<file path="config.mk">
export PLATFORM = ihp-sg13g2
export DESIGN_NAME = vram_arbiter
export DESIGN_NICKNAME = d
export VERILOG_FILES = /design/src/rtl/vram_pkg.sv /design/src/rtl/vram_sat_counter.sv /design/src/rtl/vram_arbiter.sv
export SDC_FILE = /design/constraint.sdc
export NUM_CORES = 1
export LEC_CHECK = 0
export ABC_AREA = 1
export ABC_CLOCK_PERIOD_IN_PS = 2400
export BUFFER_PORTS_ARGS = -buffer_cell sg13g2_buf_2
export CELL_PAD_IN_SITES_DETAIL_PLACEMENT = 2
export CELL_PAD_IN_SITES_GLOBAL_PLACEMENT = 2
export CORE_MARGIN = 17
export CORE_UTILIZATION = 28
export DETAILED_ROUTE_END_ITERATION = 10
export PLACE_DENSITY = 0.91
export SLEW_MARGIN = 20
export SYNTH_ARGS = -nofsm -noshare
export SYNTH_HDL_FRONTEND = slang
export SYNTH_SLANG_ARGS = --single-unit
</file>
<file path="constraint.sdc">
create_clock -name CLK1_50 -period 2.4 [get_ports CLK1_50]
set_clock_uncertainty 0.05 [all_clocks]
set_input_delay 0 -clock CLK1_50 [delete_from_list [all_inputs] [get_ports CLK1_50]]
set_output_delay 0 -clock CLK1_50 [all_outputs]
set_load 0.05 [all_outputs]
</file>
<file path="src/rtl/vram_pkg.sv">
// Shared constants and types for the video-RAM arbiter slice.
// Owner tags identify which requester a returning read belongs to.
package vram_pkg;

    localparam int ADDR_W_DEF = 16;
    localparam int DATA_W_DEF = 16;
    localparam int STALL_W    = 16;

    typedef enum logic [1:0] {
        OWN_NONE = 2'd0,
        OWN_VGA  = 2'd1,
        OWN_CPU  = 2'd2
    } owner_t;

endpackage

</file>
<file path="src/rtl/vram_sat_counter.sv">
// Parameterised up-counter that sticks at all-ones; clear and reset both return it to zero.
module vram_sat_counter #(
    parameter int W = 16
) (
    input  logic         clk,
    input  logic         rst,
    input  logic         clr,
    input  logic         inc,
    output logic [W-1:0] cnt
);

    logic [W-1:0] cnt_r;

    // Count register: reset and clear dominate, increment stops at the all-ones value
    always_ff @(posedge clk) begin
        if (rst) begin
            cnt_r <= {W{1'b0}};
        end else if (clr) begin
            cnt_r <= {W{1'b0}};
        end else if (inc && (cnt_r != {W{1'b1}})) begin
            cnt_r <= cnt_r + {{(W-1){1'b0}}, 1'b1};
        end else begin
            cnt_r <= cnt_r;
        end
    end

    assign cnt = cnt_r;

endmodule

</file>
<file path="src/rtl/vram_arbiter.sv">
// Single-port VRAM arbiter between VGA scanout and CPU load/store, 2-cycle read return.
// Optional CPU fairness slot is built in when VRAM_ARB_FAIR_EN is defined.
module vram_arbiter
    import vram_pkg::*;
#(
    parameter int ADDR_W     = ADDR_W_DEF,
    parameter int DATA_W     = DATA_W_DEF,
    parameter int CPU_SLOT_N = 8
) (
    input  logic               CLK1_50,
    input  logic               RST,
    input  logic               vga_req,
    input  logic [ADDR_W-1:0]  vga_addr,
    output logic               vga_gnt,
    output logic               vga_rvalid,
    output logic [DATA_W-1:0]  vga_rdata,
    input  logic               cpu_req,
    input  logic               cpu_we,
    input  logic [ADDR_W-1:0]  cpu_addr,
    input  logic [DATA_W-1:0]  cpu_wdata,
    output logic               cpu_ack,
    output logic               cpu_rvalid,
    output logic [DATA_W-1:0]  cpu_rdata,
    output logic               mem_en,
    output logic               mem_we,
    output logic [ADDR_W-1:0]  mem_addr,
    output logic [DATA_W-1:0]  mem_wdata,
    input  logic [DATA_W-1:0]  mem_rdata,
    output logic [STALL_W-1:0] cpu_stall_cnt
);

    logic              force_cpu_s;
    logic              vga_xfer_s;
    logic              cpu_xfer_s;
    logic              mem_en_r;
    logic              mem_we_r;
    logic [ADDR_W-1:0] mem_addr_r;
    logic [DATA_W-1:0] mem_wdata_r;
    owner_t            tag1_r;
    owner_t            tag2_r;

    // Grant selection: VGA first unless a forced CPU slot is due; nothing granted in reset
    always_comb begin
        vga_gnt = 1'b0;
        cpu_ack = 1'b0;
        if (RST) begin
            vga_gnt = 1'b0;
            cpu_ack = 1'b0;
        end else if (force_cpu_s) begin
            vga_gnt = 1'b0;
            cpu_ack = cpu_req;
        end else begin
            vga_gnt = 1'b1;
            cpu_ack = cpu_req & ~vga_req;
        end
    end

    assign vga_xfer_s = vga_req & vga_gnt;
    assign cpu_xfer_s = cpu_req & cpu_ack;

`ifdef VRAM_ARB_FAIR_EN
    localparam int FAIR_W = $clog2(CPU_SLOT_N + 1);
    logic [FAIR_W-1:0] fair_cnt_s;

    // Counts VGA wins while the CPU waits; a CPU win or an idle CPU restarts it
    vram_sat_counter #(.W(FAIR_W)) u_fair_cnt (
        .clk (CLK1_50),
        .rst (RST),
        .clr (cpu_xfer_s | ~cpu_req),
        .inc (vga_xfer_s & cpu_req),
        .cnt (fair_cnt_s)
    );

    assign force_cpu_s = (fair_cnt_s == FAIR_W'(CPU_SLOT_N));
`else
    assign force_cpu_s = 1'b0;
`endif

    // RAM command register and owner tag pipeline; address/data hold on idle cycles
    always_ff @(posedge CLK1_50) begin
        if (RST) begin
            mem_en_r    <= 1'b0;
            mem_we_r    <= 1'b0;
            mem_addr_r  <= {ADDR_W{1'b0}};
            mem_wdata_r <= {DATA_W{1'b0}};
            tag1_r      <= OWN_NONE;
            tag2_r      <= OWN_NONE;
        end else begin
            mem_en_r <= vga_xfer_s | cpu_xfer_s;
            tag2_r   <= tag1_r;
            if (vga_xfer_s) begin
                mem_we_r   <= 1'b0;
                mem_addr_r <= vga_addr;
                tag1_r     <= OWN_VGA;
            end else if (cpu_xfer_s) begin
                mem_we_r    <= cpu_we;
                mem_addr_r  <= cpu_addr;
                mem_wdata_r <= cpu_wdata;
                tag1_r      <= cpu_we ? OWN_NONE : OWN_CPU;
            end else begin
                mem_we_r <= 1'b0;
                tag1_r   <= OWN_NONE;
            end
        end
    end

    vram_sat_counter #(.W(STALL_W)) u_stall_cnt (
        .clk (CLK1_50),
        .rst (RST),
        .clr (1'b0),
        .inc (cpu_req & ~cpu_ack),
        .cnt (cpu_stall_cnt)
    );

    assign mem_en     = mem_en_r;
    assign mem_we     = mem_we_r;
    assign mem_addr   = mem_addr_r;
    assign mem_wdata  = mem_wdata_r;
    assign vga_rvalid = (tag2_r == OWN_VGA);
    assign cpu_rvalid = (tag2_r == OWN_CPU);
    assign vga_rdata  = mem_rdata;
    assign cpu_rdata  = mem_rdata;

endmodule

</file>
---- After elaboration in Yosys (flattened, before gate mapping) ----
Cells that the tools add are included.
W data, S select, Z words.
operators by class
  add/sub/neg operators ................... 1
  equality and inequality tests ........... 3
  muxes and demuxes ....................... 7
  bitwise logic cells ..................... 9
  reductions and logical operators ........ 4
operators by type and width
  cell                     count
  $mux W16                 2
  $add A16 B1 Y16 const B  1
  $ne A16 B16 Y1 const B   1
  $and A1 B1 Y1            4
  $mux W1                  4
  $not A1 Y1               4
  $reduce_or A3 Y1         1
  $eq A2 B1 Y1 const B     1
  $eq A2 B2 Y1 const B     1
  $mux W2                  1
  $reduce_and A2 Y1        1
  $reduce_bool A2 Y1       1
  $logic_and A1 B1 Y1      1
  $or A1 B1 Y1             1
word-level totals
  register bits after elaboration ......... 54
  output and inout bits ................... 86
  logic and storage cells ................. 32

---- Longest topological paths before layout ----
Gate-level depths: netlist of the first run.
  depth in word-level cells ............... 6
  depth in mapped cells ................... 12

---- By module ----
Synthesis of the first run repeated with hierarchy kept, for this count alone.
unflattened totals
  cell total of the unflattened synthesis .. 392
  area, all modules ....................... 5,544.8 um^2
modules (own cells, without submodules)
  module            instances  cells each  area an instance (um^2)  sequential area each (um^2)
  vram_arbiter      1          279         3,875.6                  1,861.6
  vram_sat_counter  1          113         1,669.2                  783.8

---- Worst setup path after synthesis of the first run ----
Ideal clock, no wire load.
  path type ............................... flip-flop to flip-flop
  from .................................... reg u_stall_cnt.cnt_r[1] (netlist: u_stall_cnt.cnt[1])
  to ...................................... reg u_stall_cnt.cnt_r[12] (netlist: u_stall_cnt.cnt[12])
  setup time .............................. 0.124 ns
  data arrival time ....................... 1.730 ns
  required time ........................... 2.226 ns
  slack ................................... 0.495 ns
  stages on the path, launching flop included .. 12
  period minus slack after synthesis ...... 1.905 ns
  cell sequence ........................... dfrbpq_1 -> nand2_2 -> nor3_2 -> nand4_1 -> nor3_2 -> nand4_1 -> nor3_2 -> nand3_1 -> buf_4 -> nand2_2 -> nand2_1 -> a21oi_2
between the ends
  longest elaborated chain between the ends .. 2
  elaborated cells between the ends (all ways) .. 3
  those cells by class .................... add/sub (1); eq/ne (1); reduce/logical (1)
ends and longest elaborated chain
  what                                                     RTL line                RTL
  from (decl)                                              vram_sat_counter.sv:12  logic [W-1:0] cnt_r;
  from (signal assigned)                                   vram_sat_counter.sv:17  cnt_r <= {W{1'b0}};
  from (signal assigned)                                   vram_sat_counter.sv:19  cnt_r <= {W{1'b0}};
  from (signal assigned)                                   vram_sat_counter.sv:21  cnt_r <= cnt_r + {{(W-1){1'b0}}, 1'b1};
  branches (longest 2 deep; another with $add A16 B1 Y16)  -
Parallel ways; which one is timed is not known.
A chain may end at the register's enable or synchronous reset.

---- Final worst setup path of the first run ----
  from .................................... reg u_stall_cnt.cnt_r[1] (netlist: u_stall_cnt.cnt[1])
  to ...................................... reg u_stall_cnt.cnt_r[5] (netlist: u_stall_cnt.cnt[5])
Same word-level chain as after synthesis.

==> results.cfg, run 1 <==
[run_status]
outcome = finished, final reports clean

[critical_path]
crit_arrival_ps = 2210
critPathMaxFanout = 8
crit_required_ps = 2470
slowest_delay_ps = 240
critPathKind = reg2reg
cp-start-kind = register
crit_buf_inv = 4
critPathLaunch = u_stall_cnt.cnt[1]
endpoint_kind = register
path_cells = nand2_2, nor3_2, nand4_1, buf_2, nor3_2, nand4_1, buf_2, nor3_2, nand3_1, buf_1, buf_1, nand3_1, nand2_1, nor2_1
cpLargestDelayFamily = simple AND/OR/NAND/NOR gates
r2r_start = u_stall_cnt.cnt[1]
cpMaxStageDelayCell = dfrbpq_1
worst_path_most_repeated_cell = nor3_2

[finish]
area_delta_synth_final_pct = 48.76
layout-drive-gt1-share_pct = 24.64
layout_common_cells = buf_2 (108), dlygate4sd3_1 (66), dfrbpq_1 (54), tiehi (54)
nNetsFinal = 617
antenna_cells = 0
final_common_cell = buf_2

[synthesis]
ys_seq_area_share_pct = 53.10
yosys_warnings = 1
synthDistinctLibCells = 22
netlist_instances = 328
avgSynthCellArea_um2 = 15.19
syn_area_um2 = 4982
ys_ff_latch = 54

[routing]
dr.pass1.iters = 4
via_per_inst = 5.077
ant_nets = 0
drc_errors = 0
drtIter0Drc = 102
drt_wl_total_mm = 15.62
vias = 2782
routedWlPerCell_um = 28.51

[sta]
finalHoldViolCount = 0
period_share_pct = 89.32
drv_fanout = 0
tns_ps = 0
fin_crit_ps = 2144
fmax_mhz = 466.5
slew_viol_final = 0
relSlewSlack_pct = 82.63
rsz0062_at_grt = no
setup_viol = 0
tightest_slew_ps = 435.5

[floorplan]
die_y_um = 167.4
initial_core_util_pct = 29.16
row_count = 34
die_w_um = 167.4
num_tap_cells = 0
core_area_um2 = 17090
die_area_um2 = 28020
io_pins = 155

[placement]
port_buffers = 106
hpwl_mm = 10.30
place_congestion = 0.5475

[clock_network]
cts_tree = done
clock_sinks = 54
h-tree-depth = 3
cts_resized = 0
clock_latency_ps = 240
clock_path_buffers = 2
cts_buffers = 9
root_buffer = buf_4
clk_pin_slew_ps = 50

[power_and_ir_drop]
p_int_mw = 1.565
combPwrFrac_pct = 19.7
p_leak_nw = 640.7
powerDensity_nw_per_um2 = 275.7
p_sw_share_pct = 23.38
p_clk_share_pct = 16.8
totalPowerFinal_mw = 2.043
ir_worst_vdd_v = 0.003304
p_switching_uw = 477.8
seqPwrFrac_pct = 63.5

[global_routing]
grt_remaining_overflow = 0
grt_pass1_wl_mm = 23.95
antenna_found_initial = 0
grt_pass1_vias = 3100
grt_use_total_pct = 7.660
grt_max_degree = 9

[flow_run]
cap_violations = 0

[min_path]
worstHoldPathType = in2reg
hp-start = vga_req
[final timing paths]
check | to | slack [ps] | cells after the start
setup / recovery | u_stall_cnt.cnt[5] | 260 | 14
hold / removal | mem_we | 40 | 4
setup reg to reg | u_stall_cnt.cnt[5] | 260 | 14
hold reg to reg | tag2_r[1] | 220 | 1
[per-stage QoR]
stage                     util (%)  cell area (µm²)  hold WS [ps]  setup slack (ps)  instances
after detailed placement     35.96             6145        -49.73             198.2        465
final                        43.37             7412         36.00             256.4        548
after global placement       35.96             6145        -49.73             416.5        465
after CTS                    43.10             7365         16.90             161.6        542
after floorplan                  -             5367         5.853             495.1        381
after global routing         43.37             7412         35.20             18.88        548
[cells in the mapped netlist]
cell type | n | area share [%]
o21ai_1 | 35 | 6.4
nand3_1 | 32 | 5.8
buf_1 | 45 | 6.6
nor3_2 | 3 | 0.98
buf_4 | 1 | 0.29
a22oi_1 | 1 | 0.22
tiehi | 1 | 0.15
nor2_1 | 18 | 2.6
nand2b_1 | 2 | 0.36
inv_8 | 1 | 0.36
nand2_2 | 2 | 0.44
xnor2_1 | 11 | 3.2
buf_8 | 1 | 0.47
a21oi_2 | 1 | 0.29
nor2_2 | 10 | 2.2
nand4_1 | 2 | 0.44
nor2b_1 | 5 | 0.91
nand2_1 | 36 | 5.2
inv_2 | 1 | 0.15
a21oi_1 | 36 | 6.6
dfrbpq_1 | 54 | 53
inv_1 | 30 | 3.3
[area by class of cell]
type,instances,area [µm²]
Multi-Input combinational cell,194,1776
Clock inverter,2,10.89
Inverter,32,188.7
Tie cell,54,391.9
Clock buffer,9,130.6
Timing Repair Buffer,203,2268
Fill cell,1142,9676
Sequential cell,54,2645
[timing repair]
action,in CTS,in global routing
setup buffers,0,6
endpoints found under the hold margin,70,0
endpoints found under the setup margin,0,8
hold buffers,66,0
[power by group through the flow]
stage               logic, mW  clock network (mW)  registers, mW
floorplan               0.145                   0           1.39
global placement        0.264                   0           1.31
detailed placement      0.272                   0           1.31
CTS                     0.395               0.363           1.30
global route            0.433               0.394           1.30
finish                  0.403               0.344           1.30
[layer usage]
layer | vias to the layer above | GRT usage, % | wire (µm)
Metal5 | - | 0 | 0
Metal4 | 0 | 0.08105 | 194
Metal3 | 30 | 10.23 | 5831
Metal2 | 1285 | 21.77 | 9598
Metal1 | 1467 | - | -
[tightest hold or removal path: stages]
cell     delay, ps
buf_2           60
inv_1           40
nand2_1        140
nor2b_1         60
[kinds of logic after synthesis]
| logic type | share of synthesized area [%] |
|---|---|
| xor+xnor | 3.205 |
| other cells | 0.1457 |
| simple gates | 19.01 |
| flops | 53.10 |
| compound gates | 13.44 |
| buf+inv | 11.11 |
[flip-flops by register name (all words and copies together), names as in the netlist]
name and flops:
mem_we 1, mem_en 1, u_stall_cnt.cnt 16, mem_wdata 16
tag1_r 2, mem_addr 16, tag2_r 2
No activity file was read; power rests on OpenSTA's default activity.
==> run 2: changes to the inputs <==
- ABC_AREA: 1 -> default
- ABC_CLOCK_PERIOD_IN_PS: 2400 -> 2700
- CORE_UTILIZATION: 28 -> 30
- PLACE_DENSITY: 0.91 -> 0.95
- clock period: 2.4 -> 2.7 ns (I/O delays scaled with it)
==> results.cfg, run 2 <==
[global_routing]
use_metal2_pct = 21.99
busiest_layer = Metal2
antenna_found_initial = 0
gr-usage-metal4_pct = 0
grt_max_degree = 9
grt_pass1_wl_mm = 22.06
grtUsagemetal3_pct = 10.17
grt_use_total_pct = 7.683
grt_pass1_vias = 2923
grt_remaining_overflow = 0

[clock_network]
clk_pin_slew_ps = 50
cts_buffers = 9
clock_sinks = 54
cts_tree = done
h-tree-depth = 3
root_buffer = buf_4
clock_latency_ps = 240
clock_path_buffers = 2

[floorplan]
die_w_um = 161.6
initial_core_util_pct = 30.78
num_tap_cells = 0
io_pins = 155
row_count = 33
core_area_um2 = 15870
die_area_um2 = 26110
die_y_um = 161.6

[critical_path]
cpLargestDelayFamily = buffers and inverters
crit_required_ps = 2770
critPathMaxFanout = 8
path_cells = dlygate4sd3_1, buf_2, inv_1, buf_1, buf_1, nand2_1, a21oi_1, dlygate4sd3_1
slowest_delay_ps = 390
crit_buf_inv = 6
cp-start-kind = input pin
endpoint_kind = register
critPathKind = in2reg
cpMaxStageDelayCell = dlygate4sd3_1
crit_arrival_ps = 1590

[synthesis]
ys_ff_latch = 54
synthDistinctLibCells = 23
synth_area_leaders = dfrbpq_1 (54%), nand2_1 (10%), mux2_1 (7.1%)
yosys.area.top_type = dfrbpq_1
yosys_warnings = 1
netlist_instances = 304
syn_area_um2 = 4884
yosysTopAreaCellShare_pct = 54.16
post-synth-top-count-cell = nand2_1
synth.cells.most_frequent = nand2_1 (68), dfrbpq_1 (54), buf_1 (46)
synth_top_flop_cell = dfrbpq_1
ys_seq_area_share_pct = 54.16
avgSynthCellArea_um2 = 16.07

[sta]
fin_crit_ps = 1521
tns_ps = 0
fmax_mhz = 657.4
slew_viol_final = 0
relSlewSlack_pct = 83.01
rsz0062_at_grt = no
finalHoldViolCount = 0
setup_ws_ps = 1179
tightest_slew_ps = 425.9
setup_viol = 0
drv_fanout = 0
period_share_pct = 56.34

[finish]
fin_area_um2 = 7203
layout-drive-gt1-share_pct = 23.18
layout_common_cells = buf_2 (106), nand2_1 (68), dlygate4sd3_1 (64)
nNetsFinal = 578
final_common_cell = buf_2
antenna_cells = 0
layout.cells.non_filler = 509
area_delta_synth_final_pct = 47.47

[min_path]
worstHoldPathType = in2reg

[placement]
port_buffers = 106
dp.cells = 434
pre_cts_ws_ps = 1317
place_congestion = 0.5422
hpwl_mm = 10.26
place_area_um2 = 6017

[power_and_ir_drop]
ir_worst_vdd_v = 0.005132
p_int_mw = 1.353
p_sw_share_pct = 20.79
p_leak_nw = 573.3
powerDensity_nw_per_um2 = 237.2
seqPwrFrac_pct = 65.9
combPwrFrac_pct = 16.6
p_clk_share_pct = 17.5
p_switching_uw = 355.1

[routing]
via_per_inst = 5.047
drc_errors = 0
drt_wl_total_mm = 14.55
dr.pass1.iters = 4
ant_nets = 0
vias = 2569
drtIter0Drc = 95
routedWlPerCell_um = 28.59

[run_status]
outcome = finished, final reports clean

[flow_run]
cap_violations = 0
==> run 2: worst paths after layout <==
| check | end | cells after the start | from | slack, ps |
|---|---|---|---|---|
| setup / recovery | mem_addr[1] | 8 | vga_req | 1180 |
| hold / removal | mem_addr[12] | 4 | cpu_addr[12] | 10 |
| setup reg to reg | u_stall_cnt.cnt[14] | 4 | u_stall_cnt.cnt[8] | 1300 |
| hold reg to reg | tag2_r[0] | 1 | tag1_r[0] | 220 |
==> run 2: cell type report <==
type	instances	area [µm²]
fill	1058	8664
sequential	54	2645
timing repair buffer	189	2145
multi-input combinational	190	1820
tie	54	391.9
clock buffer	9	130.6
inverter	11	59.88
clock inverter	2	10.89
==> run 2: per-layer routing <==
layer   wire length, µm  part of all wire, %
Metal2             8981                   62
Metal3             5515                   38
Metal4               55                 0.38
Metal5                0                    0
==> run 2: timing repair <==
item / 4_1_cts / 5_1_grt
setup buffers: 0 / 0
hold endpoints to repair: 68 / 2
hold buffers: 62 / 2
gates resized for setup: 0 / 0
endpoints found under the setup margin: 0 / 0
==> run 2: worst reg2reg max path, stage delays in order (launching register included) <==
cell and delay [ps]:
dfrbpq_1 220, nand4_1 280, nor4_2 390, nand3_1 160, a221oi_1 140
==> run 2: per-stage QoR <==
stage / power, mW / hold WS (ps) / util (%)
after floorplan: 1.297 / 2.779 / -
after global placement: 1.313 / -49.73 / 37.92
after detailed placement: 1.319 / -49.73 / 37.92
after CTS: 1.719 / 0.4373 / 45.19
after global routing: 1.775 / 3.758 / 45.40
final: 1.709 / 14.46 / 45.40
==> run 2: cell families after synthesis <==
group	after synthesis	share of synthesized area, %
AOI/OAI and AO/OA	53	10.14
DFF	54	54.16
other	1	0.1486
and+or+nand+nor	118	20.06
muxes	19	7.058
buffers and inverters	59	8.432
==> run 2: power groups by stage <==
stage                     sequential (mW)  combinational [mW]  clock (mW)
final                                1.13               0.284       0.299
after global routing                 1.13               0.302       0.347
after CTS                            1.12               0.278       0.317
after detailed placement             1.14               0.178           0
after global placement               1.14               0.174           0
after floorplan                      1.19               0.111           0
